**config.mk**
```make
export PLATFORM = ihp-sg13g2
export DESIGN_NAME = ff_bank
export DESIGN_NICKNAME = d
export VERILOG_FILES = /design/src/rtl/ff_bank_pkg.sv /design/src/rtl/ff_cell.sv /design/src/rtl/ff_bank.sv
export SDC_FILE = /design/constraint.sdc
export NUM_CORES = 1
export LEC_CHECK = 0
export BUFFER_PORTS_ARGS = -buffer_cell sg13g2_buf_4
export CORE_MARGIN = 20
export CORE_UTILIZATION = 40
export DETAILED_ROUTE_END_ITERATION = 6
export PLACE_DENSITY = 0.65
export SKIP_LAST_GASP = 1
export SYNTH_ARGS = -nofsm -noshare
export SYNTH_HDL_FRONTEND = slang
export SYNTH_SLANG_ARGS = --single-unit
```
**constraint.sdc**
```tcl
create_clock -name clk -period 2.1 [get_ports clk]
set_clock_uncertainty 0.2 [all_clocks]
set_input_delay 0 -clock clk [delete_from_list [all_inputs] [get_ports clk]]
set_output_delay 0 -clock clk [all_outputs]
set_load 0.1 [all_outputs]
```
**src/rtl/ff_bank_pkg.sv**
```systemverilog
// ============================================================================
//  Module     : ff_bank_pkg
//  Description: Shared mode and SR-collision policy encodings for ff_bank.
//  Revision   : 1.0 - initial release
// ============================================================================
`default_nettype none

package ff_bank_pkg;

    typedef logic [1:0] mode_t;

    localparam mode_t MODE_SR = 2'b00;
    localparam mode_t MODE_JK = 2'b01;
    localparam mode_t MODE_D  = 2'b10;
    localparam mode_t MODE_T  = 2'b11;

    localparam int POL_HOLD = 0;
    localparam int POL_RST  = 1;
    localparam int POL_SET  = 2;

endpackage : ff_bank_pkg

`default_nettype wire

```
**src/rtl/ff_cell.sv**
```systemverilog
// ============================================================================
//  Module     : ff_cell
//  Description: Combinational next-state and S=R=1 detect for one channel.
//  Revision   : 1.0 - initial release
// ============================================================================
`default_nettype none

module ff_cell
    import ff_bank_pkg::*;
#(
    parameter int SR_POLICY = POL_HOLD
) (
    input  logic       q,
    input  logic       a,
    input  logic       b,
    input  logic [1:0] mode,
    output logic       q_nxt,
    output logic       ill
);

    always_comb begin
        q_nxt = q;
        ill   = 1'b0;
        case (mode)
            MODE_SR: begin
                if (a && b) begin
                    ill = 1'b1;
                    case (SR_POLICY)
                        POL_RST: q_nxt = 1'b0;
                        POL_SET: q_nxt = 1'b1;
                        default: q_nxt = q;
                    endcase
                end else if (a) begin
                    q_nxt = 1'b1;
                end else if (b) begin
                    q_nxt = 1'b0;
                end
            end
            MODE_JK: begin
                if (a && b) begin
                    q_nxt = ~q;
                end else if (a) begin
                    q_nxt = 1'b1;
                end else if (b) begin
                    q_nxt = 1'b0;
                end
            end
            MODE_D:  q_nxt = a;
            default: q_nxt = q ^ a;
        endcase
    end

endmodule : ff_cell

`default_nettype wire

```
**src/rtl/ff_bank.sv**
```systemverilog
// ============================================================================
//  Module     : ff_bank
//  Description: WIDTH-channel SR/JK/D/T flip-flop bank with load, enable,
//               sticky S=R=1 flags and a saturating illegal-edge counter.
//  Revision   : 1.0 - initial release
// ============================================================================
`default_nettype none

module ff_bank
    import ff_bank_pkg::*;
#(
    parameter int               WIDTH     = 4,
    parameter int               NEG_EDGE  = 1,
    parameter logic [WIDTH-1:0] INIT      = '0,
    parameter int               SR_POLICY = POL_HOLD,
    parameter int               CNT_W     = 8
) (
    input  logic               clk,
    input  logic               rst_n,
    input  logic               en,
    input  logic [2*WIDTH-1:0] mode,
    input  logic [WIDTH-1:0]   a,
    input  logic [WIDTH-1:0]   b,
    input  logic               load,
    input  logic [WIDTH-1:0]   load_val,
    input  logic               err_clr,
    output logic [WIDTH-1:0]   q,
    output logic [WIDTH-1:0]   qbar,
    output logic [WIDTH-1:0]   illegal,
    output logic [CNT_W-1:0]   illegal_cnt
);

    localparam logic [CNT_W-1:0] CNT_MAX = {CNT_W{1'b1}};
    localparam logic [CNT_W-1:0] CNT_ONE = CNT_W'(1);

    logic [WIDTH-1:0] q_q, q_d;
    logic [WIDTH-1:0] illegal_q, illegal_d;
    logic [CNT_W-1:0] cnt_q, cnt_d;
    logic [WIDTH-1:0] cell_nxt;
    logic [WIDTH-1:0] cell_ill;
    logic [WIDTH-1:0] ev_bits;
    logic             ev_any;

    generate
        for (genvar i = 0; i < WIDTH; i++) begin : g_cell
            ff_cell #(
                .SR_POLICY (SR_POLICY)
            ) u_cell (
                .q     (q_q[i]),
                .a     (a[i]),
                .b     (b[i]),
                .mode  (mode[2*i +: 2]),
                .q_nxt (cell_nxt[i]),
                .ill   (cell_ill[i])
            );
        end
    endgenerate

    always_comb begin
        // A load or a disabled edge never qualifies as an illegal event
        ev_bits = (en && !load) ? cell_ill : '0;
        ev_any  = |ev_bits;

        if (load) begin
            q_d = load_val;
        end else if (en) begin
            q_d = cell_nxt;
        end else begin
            q_d = q_q;
        end

        if (err_clr) begin
            illegal_d = ev_bits;
            cnt_d     = ev_any ? CNT_ONE : '0;
        end else begin
            illegal_d = illegal_q | ev_bits;
            cnt_d     = (ev_any && (cnt_q != CNT_MAX)) ? cnt_q + CNT_ONE : cnt_q;
        end
    end

    generate
        if (NEG_EDGE != 0) begin : g_neg_edge
            always_ff @(negedge clk or negedge rst_n) begin
                if (!rst_n) begin
                    q_q       <= INIT;
                    illegal_q <= '0;
                    cnt_q     <= '0;
                end else begin
                    q_q       <= q_d;
                    illegal_q <= illegal_d;
                    cnt_q     <= cnt_d;
                end
            end
        end else begin : g_pos_edge
            always_ff @(posedge clk or negedge rst_n) begin
                if (!rst_n) begin
                    q_q       <= INIT;
                    illegal_q <= '0;
                    cnt_q     <= '0;
                end else begin
                    q_q       <= q_d;
                    illegal_q <= illegal_d;
                    cnt_q     <= cnt_d;
                end
            end
        end
    endgenerate

    assign q           = q_q;
    assign qbar        = ~q_q;
    assign illegal     = illegal_q;
    assign illegal_cnt = cnt_q;

endmodule : ff_bank

`default_nettype wire

```
### After elaboration in Yosys (flattened, before gate mapping)

Cells that the tools add are included.

| storage, ports and cells | value |
|---|---|
| register bits after elaboration | 16 |
| memories kept | 0 |
| memory bits (read-only) | 0 |
| output and inout bits | 20 |
| bits in writable memories | 0 |
| bits of input ports | 25 |
| bits in latches | 0 |
| word-level logic and storage cells | 83 |

| cells by class | value |
|---|---|
| magnitude comparators | 0 |
| div/mod/pow operators | 0 |
| shifts and indexed selects | 0 |
| reduce and logical (&&, ||, !) cells | 18 |
| equality and inequality tests | 13 |
| bitwise operators | 10 |
| multipliers | 0 |
| $add $sub $neg | 1 |
| muxes and demuxes | 35 |

Operator list:

| cell | number |
|---|---|
| 2-to-1 mux 1 bit | 25 |
| 2-to-1 mux 4 bit | 4 |
| 2-to-1 mux 8 bit | 2 |
| inequality test 3 bit (second input constant) | 4 |
| one-hot mux 1 bit (3 select lines) | 4 |
| adder 8 x 1 -> 8 bit (second input constant) | 1 |
| equality test 2 x 1 -> 1 bit (second input constant) | 4 |
| equality test 2 bit (second input constant) | 4 |
| logical NOT 2 bit | 4 |
| inequality test 8 bit (second input constant) | 1 |
| AND reduction 2 bit | 4 |
| logical AND 1 bit | 6 |
| NOT 1 bit | 4 |
| NOT 4 bit | 1 |
| OR 4 bit | 1 |
| nonzero test 2 bit | 2 |
| OR reduction 4 bit | 1 |
| XOR 1 bit | 4 |
| logical NOT 1 bit | 1 |

### Logic depth before layout (Yosys ltp)

Gate-level depths: netlist (run 1).

| logic depth | value |
|---|---|
| word-level depth | 8 |
| gate-level depth with buffers | 6 |
| depth with buffers taken out | 5 |

### Modules after synthesis

Synthesis (run 1) repeated with hierarchy kept, for this count alone.

| second synthesis, totals | value |
|---|---|
| cells, all modules | 128 |
| area total of the unflattened synthesis | 1,928.6 sq um |

By module, submodules not included:

| module | instances | area each (sq um) | seq. area each (sq um) | cells each |
|---|---|---|---|---|
| ff_bank | 1 | 1,522.1 | 783.8 | 88 |
| ff_cell | 4 | 101.6 | 0.0 | 10 |

==> results of run 1 <==
## placed cells by master (no fill, tap or decap), types with 6 or more instances in the layout
cell and count:
dfrbpq_1 16, a21oi_1 10, nor2b_1 7, buf_1 25, nand2_1 7, buf_4 44, nor2_1 6, buf_2 6
inv_1 30, o21ai_1 8
## cells by family (layout without fill, tap and decap cells)
family | count (synthesis) | after routing | share of synthesized area, %
AND/OR/NAND/NOR | 49 | 49 | 29.0
AO/OA/AOI/OAI | 28 | 28 | 15.8
buffers and inverters | 23 | 105 | 8.60
flip-flops | 16 | 16 | 42.7
multiplexers | 4 | 4 | 3.95
## per-layer routing
metal / GRT usage [%] / up-vias / share of wire [%]
Metal5: 0 / - / 0
Metal3: 9.75 / 21 / 42
Metal1: - / 599 / -
Metal2: 15.5 / 504 / 56
Metal4: 0 / 0 / 2.1
## final cells by class
class | instances | area (sq um) | area share (%)
timing repair buffer | 70 | 829 | 30.5
clock buffer | 5 | 45.4 | 1.67
multi-input combinational | 81 | 894 | 32.9
inverter | 14 | 76.2 | 2.81
clock inverter | 16 | 87.1 | 3.21
sequential | 16 | 784 | 28.9
## worst paths after layout
| path | start | to | slack (ns) | depth (start not counted) |
|---|---|---|---|---|
| min reg2reg | illegal_cnt[5] | illegal_cnt[5] | 0.13 | 2 |
| min | illegal_cnt[5] | illegal_cnt[5] | 0.13 | 2 |
| max | load | illegal_cnt[6] | 0.15 | 6 |
| min in group asynchronous | rst_n | q[3] | 0.83 | 1 |
| max reg2reg | illegal_cnt[1] | illegal_cnt[3] | 0.85 | 5 |
| max in group asynchronous | rst_n | illegal_cnt[5] | 0.62 | 2 |
## sequential cells by signal, summed over array words and instances, names as in the netlist
signal / flops
q: 4
illegal_cnt: 8
illegal: 4
## metrics by stage
stage | cell area [sq um] | hold WS (ns) | cells
after floorplan | 1840 | 0.0981 | 120
after global placement | 2590 | 0.113 | 182
after detailed placement | 2590 | 0.121 | 182
after CTS | 2720 | 0.130 | 202
after global routing | 2720 | 0.151 | 202
final | 2720 | 0.130 | 202
## power breakdown
| group | switching [mW] | internal (mW) | total, mW |
|---|---|---|---|
| Sequential | 0.00831 | 0.425 | 0.434 |
| Clock | 0.121 | 0.0711 | 0.192 |
| Combinational | 0.116 | 0.0623 | 0.178 |
| Total | 0.245 | 0.559 | 0.804 |
## critical path, stage by stage
cell    delay, ns
buf_4        0.08
nor4_2       0.18
or4_1        0.19
buf_2        0.14
and4_1       0.16
nor3_1       0.03
==> summary.txt, run 1 <==
GRT Resource Usage Total: 6.13%
leading post-synthesis cells by cell area: dfrbpq_1 43%, a21oi_1 4.9%, nor4_2 4.7%, inv_1 4.4%, a221oi_1 4.0%
total CTS buffers: 5
Initial Utilization: 42.5%
max-fanout violation count: 0
Worst Path Max Fanout: 8
Max Slew Vio Count: 0
post-cts sizing count: 0
die height: 108 um
htree depth: 2
Mean Syn Cell Area: 15.3 sq um
Peak VDD IR: 3280 uV
global-route wire length before repair: 7.60 mm
clock latency on the worst-skew pair: 0.22 ns
first-pass detailed-route iteration total: 4
die outline area: 11600 sq um
initial DRC count: 50
Design Power: 0.804 mW
IO Pins: 45
static leakage: 117 nW
Least-Margin Pin Slew: 0.181 ns
Post-Syn Area: 1840 sq um
drt wl/cell: 23.7 um
wire length on Metal3: 1.99 mm
layout cell share with drive strength beyond 1: 26.7%
Core Util, Final: 62.9%
WP data required: 0.95 ns
tapcell count: 0
CP Launch Type: input port
Max Buffers Root-to-Sink: 2
Syn Nets: 145
Clock transition at path regs: 0.03 ns
via/cell ratio: 5.56
die width: 108 um
pre-CTS WS: -0.0697 ns
Metal2 WL: 2.70 mm
sequential area share after synthesis: 42.7%
Setup TNS: 0 ns
Worst Hold Class: reg2reg
Core Area: 4320 sq um
# setup viols final: 0
ANT cells: 0
Post-CTS Setup Bufs: 0
vias in the first global route: 1231
Layout area overhead: 47.9%
Metal4 wire len: 100 um
total global routing overflow: 0
Root Driver: buf_2
top_reg_cell synth: dfrbpq_1
max cap viols: 0
DRC: 0
Buffers on Ports: 44
Yosys reg bits: 16
largest net degree at the start of global routing: 9
Worst Setup Slack, final: 0.153 ns
TritonCTS clock tree: done
Cells after Synth: 120
crit path kind: in2reg
pwr dens: 296 nW/um^2
via count: 1124
Num Clock Sinks: 16
top-count cell post-synth: dfrbpq_1
cell taking the most area after synthesis: dfrbpq_1
FILL cells: 241
Worst slew margin: 92.8%
Yosys top cell area share: 42.7%
CP arrival: 0.80 ns
final net count: 229
Post-CTS Hold Fix Bufs: 0
Crit. End Element: register
final WL: 4.78 mm
row cnt: 17
GPL Wtd Cong: 0.550
post-DP HPWL: 3.83 mm
Final Hold Fails: 0
initial antenna violation count: 0
RSZ-0062 raised after global routing: no
status: completed
Distinct cells, synth: 24
Antenna Nets Post-Route: 0
yosys warns: 1
top cells by count, synth: 16 x dfrbpq_1, 15 x inv_1, 10 x a21oi_1, 8 x o21ai_1
Power figures use the tool's default switching activity.
==> run 2: changes to the inputs <==
--- a/config.mk
+++ b/config.mk
@@ -6,10 +6,12 @@
 export NUM_CORES = 1
 export LEC_CHECK = 0
 export BUFFER_PORTS_ARGS = -buffer_cell sg13g2_buf_4
+export CELL_PAD_IN_SITES_DETAIL_PLACEMENT = 1
+export CELL_PAD_IN_SITES_GLOBAL_PLACEMENT = 2
 export CORE_MARGIN = 20
-export CORE_UTILIZATION = 40
+export CORE_UTILIZATION = 32
 export DETAILED_ROUTE_END_ITERATION = 6
-export PLACE_DENSITY = 0.65
+export PLACE_DENSITY = 0.83
 export SKIP_LAST_GASP = 1
 export SYNTH_ARGS = -nofsm -noshare
 export SYNTH_HDL_FRONTEND = slang
==> run 2 against run 1 <==
Against the previous run:
- critical path depth is 1 lower
- register-to-register slack worse by 0.02 ns
- final area is 1.0% higher
- total power is 4.3% higher
- die area is 15% higher
- utilization is 12 points lower
==> summary.txt, run 2 (synthesis results as in run 1) <==
Switching Share: 28.5% (-2.0 points)
Worst Path Max Fanout: 8 (unchanged)
status: completed
ANT cells: 0 (unchanged)
total global routing overflow: 0 (unchanged)
max-fanout violation count: 0 (unchanged)
via/cell ratio: 5.54 (-0.44%)
reg2reg start: illegal_cnt[1]
Seq pwr share: 51.9% (-2.1 points)
Comb pwr share: 21.3% (-0.9 points)
vias in the first global route: 1226 (-0.41%)
Antenna Nets Post-Route: 0 (unchanged)
tapcell count: 0 (unchanged)
CP arrival: 0.82 ns (+0.02 ns)
Crit. Startpoint: load
# setup viols final: 0 (unchanged)
Metal2 WL: 2.87 mm (+6.4%)
post-cts sizing count: 0 (unchanged)
max cap viols: 0 (unchanged)
initial DRC count: 54 (+8.0%)
Worst slew margin: 92.3% (-0.53 points)
Net Sw Power: 0.239 mW (-2.4%)
RSZ-0062 raised after global routing: no
Design Power: 0.838 mW (+4.3%)
row cnt: 19 (+2)
Top delay family on crit path: simple AND/OR/NAND/NOR gates
Buffers on Ports: 44 (unchanged)
Clk pwr share: 26.9% (+3.0 points)
Post-CTS Setup Bufs: 0 (unchanged)
clock latency on the worst-skew pair: 0.19 ns (-0.03 ns)
Metal4 wire len: 108 um (+8.0%)
Final Hold Fails: 0 (unchanged)
final net count: 229 (unchanged)
die width: 116 um (+7.4%)
htree depth: 2 (unchanged)
DRC: 0 (unchanged)
Clock transition at path regs: 0.03 ns (about the same)
Worst path slowest cell: or4_1
via count: 1119 (-0.44%)
drt wl/cell: 25.6 um (+8.1%)
global-route wire length before repair: 8.15 mm (+7.2%)
pwr dens: 306 nW/um^2 (+3.3%)
post-DP HPWL: 4.18 mm (+9.1%)
FILL cells: 403 (+67%)
Core Util, Final: 50.7% (-12 points)
initial antenna violation count: 0 (unchanged)
largest net degree at the start of global routing: 9 (unchanged)
crit path kind: in2reg
GRT Resource Usage Total: 5.49% (-0.64 points)
Layout area overhead: 49.4%
WP data required: 0.92 ns (-0.03 ns)
commonest cells after routing, fill and taps aside: 49 x buf_4, 30 x inv_1, 25 x buf_1
Buf/Inv on CP: 1 (-1)
Post-CTS Hold Fix Bufs: 0 (unchanged)
Num Clock Sinks: 16 (unchanged)
die outline area: 13400 sq um (+15%)
Max Slew Vio Count: 0 (unchanged)
GPL Wtd Cong: 0.556 (+1.1%)
Max Buffers Root-to-Sink: 2 (unchanged)
fin area: 2740 sq um (+1.0%)
Core Area: 5410 sq um (+25%)
CP Launch Type: input port
worst-path cell chain: buf_4, nor4_2, or4_1, and4_1, mux2_1
max reg flops: 8 (unchanged)
Placed Area: 2590 sq um (unchanged)
Crit. End Element: register
Root Driver: buf_4
most common cell after layout, fill and taps aside: buf_4
wire length on Metal3: 2.19 mm (+10%)
TritonCTS clock tree: done
static leakage: 161 nW (+38%)
Peak VDD IR: 1490 uV (-55%)
total CTS buffers: 5 (unchanged)
die height: 116 um (+7.4%)
first-pass detailed-route iteration total: 4 (unchanged)
crit-path max cell delay: 0.20 ns (about the same)
Initial Utilization: 33.9% (-8.6 points)
IO Pins: 45 (unchanged)
final WL: 5.17 mm (+8.1%)
layout cell share with drive strength beyond 1: 26.7% (unchanged)
hold wc startpoint: illegal[1]
Least-Margin Pin Slew: 0.194 ns (+0.0134 ns)
Worst Hold Class: reg2reg
cell internal pwr: 0.599 mW (+7.3%)
[run 2: changes by cell type in the layout (fill, tap and decap cells not counted)]
cell | previous run | this run
buf_4 | 44 | 49
buf_2 | 6 | 1
[run 2: final timing paths]
kind                                   to  slack, ns  depth (start not counted)
setup / recovery           illegal_cnt[4]        0.1                          5
hold / removal                 illegal[1]       0.13                          2
setup reg to reg           illegal_cnt[3]       0.83                          5
hold reg to reg                illegal[1]       0.13                          2
max in group asynchronous  illegal_cnt[3]       0.58                          2
min in group asynchronous            q[1]       0.86                          1
[run 2: tightest hold or removal path, stage by stage (launching register included)]
cell and delay, ns:
dfrbpq_1 0.18, a22oi_1 0.08, inv_1 0.03
[run 2: routing by layer]
layer	vias up	share of wire, %	global-route usage (%)
Metal1	602	-	-
Metal5	-	0	0
Metal3	20	42	8.16
Metal2	497	55	14.6
Metal4	0	2.1	0
[run 2: through the flow]
| step | hold slack [ns] | instances | TNS, ns | setup WS (ns) |
|---|---|---|---|---|
| after floorplan | 0.0981 | 120 | -0.0167 | -0.0147 |
| after global placement | 0.110 | 182 | -0.502 | -0.0774 |
| after detailed placement | 0.124 | 182 | -0.617 | -0.0925 |
| after CTS | 0.132 | 202 | 0 | 0.0931 |
| after global routing | 0.163 | 202 | 0 | 0.0483 |
| final | 0.125 | 202 | 0 | 0.0976 |
[run 2: cell type report]
class	count	area [sq um]	share of cell area, %
clock buffer	5	72.6	2.65
clock inverter	16	87.1	3.17
inverter	14	76.2	2.78
multi-input combinational	81	894	32.6
sequential	16	784	28.6
timing repair buffer	70	829	30.2
[run 2: power by group through the flow]
stage | sequential [mW] | clock (mW) | combinational, mW
5_1_grt | 0.436 | 0.253 | 0.189
3_3_place_gp | 0.438 | 0.0345 | 0.176
4_1_cts | 0.435 | 0.229 | 0.180
6_report | 0.435 | 0.225 | 0.178
2_1_floorplan | 0.445 | 0.0345 | 0.0978
3_5_place_dp | 0.438 | 0.0345 | 0.180
==> run 3: changes to the inputs <==
--- a/config.mk
+++ b/config.mk
@@ -8,10 +8,11 @@
 export BUFFER_PORTS_ARGS = -buffer_cell sg13g2_buf_4
 export CELL_PAD_IN_SITES_DETAIL_PLACEMENT = 1
 export CELL_PAD_IN_SITES_GLOBAL_PLACEMENT = 2
+export CORE_ASPECT_RATIO = 1.5
 export CORE_MARGIN = 20
-export CORE_UTILIZATION = 32
+export CORE_UTILIZATION = 30
 export DETAILED_ROUTE_END_ITERATION = 6
-export PLACE_DENSITY = 0.83
+export PLACE_DENSITY = 0.78
 export SKIP_LAST_GASP = 1
 export SYNTH_ARGS = -nofsm -noshare
 export SYNTH_HDL_FRONTEND = slang
==> constraint.sdc (replaced) <==
create_clock -name clk -period 2.3 [get_ports clk]
set_clock_uncertainty 0.2 [all_clocks]
set_input_delay 0 -clock clk [delete_from_list [all_inputs] [get_ports clk]]
set_output_delay 0 -clock clk [all_outputs]
set_load 0.1 [all_outputs]
==> run 3 against run 2 <==
Against the previous run:
- via count decreased by 7.4%
- cell count fell by 6.9%
- first-iteration DRC count decreased by 31%
- die area up 5.3%
- critical path depth rose by 1
- routed wire length is 2.8% lower
==> summary.txt, run 3 (synthesis results as in run 1) <==
first-pass detailed-route iteration total: 4 (unchanged)
Fin Hold WS: 0.135 ns (+0.00954 ns)
hold wc startpoint: illegal[1]
status: completed
Max Slew Vio Count: 0 (unchanged)
drt wl/cell: 26.7 um (+4.5%)
Metal2 WL: 3.18 mm (+11%)
Hold Path Stages: 2 (unchanged)
CP arrival: 0.82 ns (about the same)
RSZ-0062 raised after global routing: no
Buf/Inv on CP: 2 (+1)
initial antenna violation count: 0 (unchanged)
die height: 136 um (+17%)
ANT cells: 0 (unchanged)
Peak VDD IR: 1520 uV (+2.1%)
htree depth: 2 (unchanged)
layout cell share with drive strength beyond 1: 28.2% (+1.5 points)
most common cell after layout, fill and taps aside: buf_4
Num Clock Sinks: 16 (unchanged)
final WL: 5.03 mm (-2.8%)
Initial Utilization: 31.9% (-2.0 points)
Root Driver: buf_4
vias in the first global route: 1089 (-11%)
row cnt: 24 (+5)
Post-CTS Hold Fix Bufs: 0 (unchanged)
fin area: 2640 sq um (-3.8%)
Antenna Nets Post-Route: 0 (unchanged)
max cap viols: 0 (unchanged)
reg2reg start: illegal_cnt[1]
worst-path cell chain: buf_4, nor4_2, or4_1, buf_1, and4_1, nor3_1
global-route wire length before repair: 7.83 mm (-4.0%)
Worst path slowest cell: nor4_2
die width: 104 um (-10%)
clock latency on the worst-skew pair: 0.19 ns (about the same)
Worst Hold Class: reg2reg
Crit. End Element: register
FILL cells: 417 (+3.5%)
via/cell ratio: 5.51 (-0.52%)
TritonCTS clock tree: done
Worst Setup Slack, final: 0.199 ns (+0.101 ns)
post-DP HPWL: 4.16 mm (-0.48%)
r2r endpoint: illegal_cnt[3]
crit-path max cell delay: 0.18 ns (-0.02 ns)
largest net degree at the start of global routing: 9 (unchanged)
WP data required: 1.02 ns (+0.10 ns)
Clock transition at path regs: 0.03 ns (about the same)
Worst slew margin: 91.0% (-1.3 points)
final net count: 215 (-6.1%)
CP Launch Type: input port
Post-CTS Setup Bufs: 0 (unchanged)
GRT Resource Usage Total: 5.31% (-0.17 points)
initial DRC count: 37 (-31%)
via count: 1036 (-7.4%)
Max Buffers Root-to-Sink: 2 (unchanged)
GPL Wtd Cong: 0.517 (-7.1%)
crit path kind: in2reg
static leakage: 194 nW (+20%)
Reg2Reg Setup Slack: 1.02 ns (+0.19 ns)
# setup viols final: 0 (unchanged)
pwr dens: 287 nW/um^2 (-6.1%)
DRC: 0 (unchanged)
total CTS buffers: 5 (unchanged)
total global routing overflow: 0 (unchanged)
Layout area overhead: 43.8%
WHS Endpoint: illegal[1]
Core Area: 5750 sq um (+6.2%)
Final Hold Fails: 0 (unchanged)
die outline area: 14100 sq um (+5.3%)
Least-Margin Pin Slew: 0.225 ns (+0.0316 ns)
IO Pins: 45 (unchanged)
max reg flops: 8 (unchanged)
commonest cells after routing, fill and taps aside: 49 x buf_4, 30 x inv_1, 16 x dfrbpq_1
pre-CTS WS: -0.0105 ns (+0.0820 ns)
max-fanout violation count: 0 (unchanged)
Worst Path Max Fanout: 8 (unchanged)
Placed Area: 2490 sq um (-4.0%)
post-cts sizing count: 0 (unchanged)
R2R cell count: 5 (unchanged)
Metal4 wire len: 49 um (-55%)
Top delay family on crit path: simple AND/OR/NAND/NOR gates
tapcell count: 0 (unchanged)
Buffers on Ports: 44 (unchanged)
wire length on Metal3: 1.79 mm (-18%)
==> run 3: cell types whose count changed in the layout (fill, tap and decap cells not counted), sizes merged <==
cell,delta
buf,-14
==> run 3: power by group <==
part           switching, mW  internal [mW]
Clock                  0.101          0.101
Sequential           0.00833          0.389
Combinational          0.104         0.0534
==> run 3: how the worst max path moves through the flow <==
stage,startpoint,cells past startpoint,to
after floorplan,mode[4],6,illegal_cnt[2]
after global placement,load,5,illegal_cnt[1]
after detailed placement,load,6,illegal_cnt[6]
after CTS,load,6,illegal_cnt[6]
after global routing,load,6,illegal_cnt[5]
final,load,6,illegal_cnt[6]
==> run 3: final cells by class <==
type	instances	area [sq um]	share of cell area, %
multi-input combinational	81	894	33.9
clock buffer	5	72.6	2.75
clock inverter	16	87.1	3.30
inverter	14	76.2	2.89
timing repair buffer	56	726	27.5
sequential	16	784	29.7
==> run 3: stage by stage <==
stage                     total power, mW  setup TNS, ns  utilization, %  cells
final                               0.758              0            45.9    188
after global routing                0.792              0            45.9    188
after CTS                           0.763              0            45.9    188
after detailed placement            0.590        -0.0160            43.2    168
after global placement              0.586              0            43.2    168
after floorplan                     0.527              0               -    120
==> run 3: per-layer routing <==
layer | up-vias | share of wire (%) | global-route usage, %
Metal4 | 0 | 0.97 | 0
Metal3 | 11 | 36 | 6.38
Metal5 | - | 0 | 0
Metal1 | 575 | - | -
Metal2 | 450 | 63 | 16.4
==> run 3: worst reg2reg max path, delay by kind of cell (launching register included) <==
family	cells	stage delay, ns
AOI/OAI and AO/OA	1	0.15
and+or+nand+nor	3	0.40
DFF	1	0.23
muxes	1	0.18
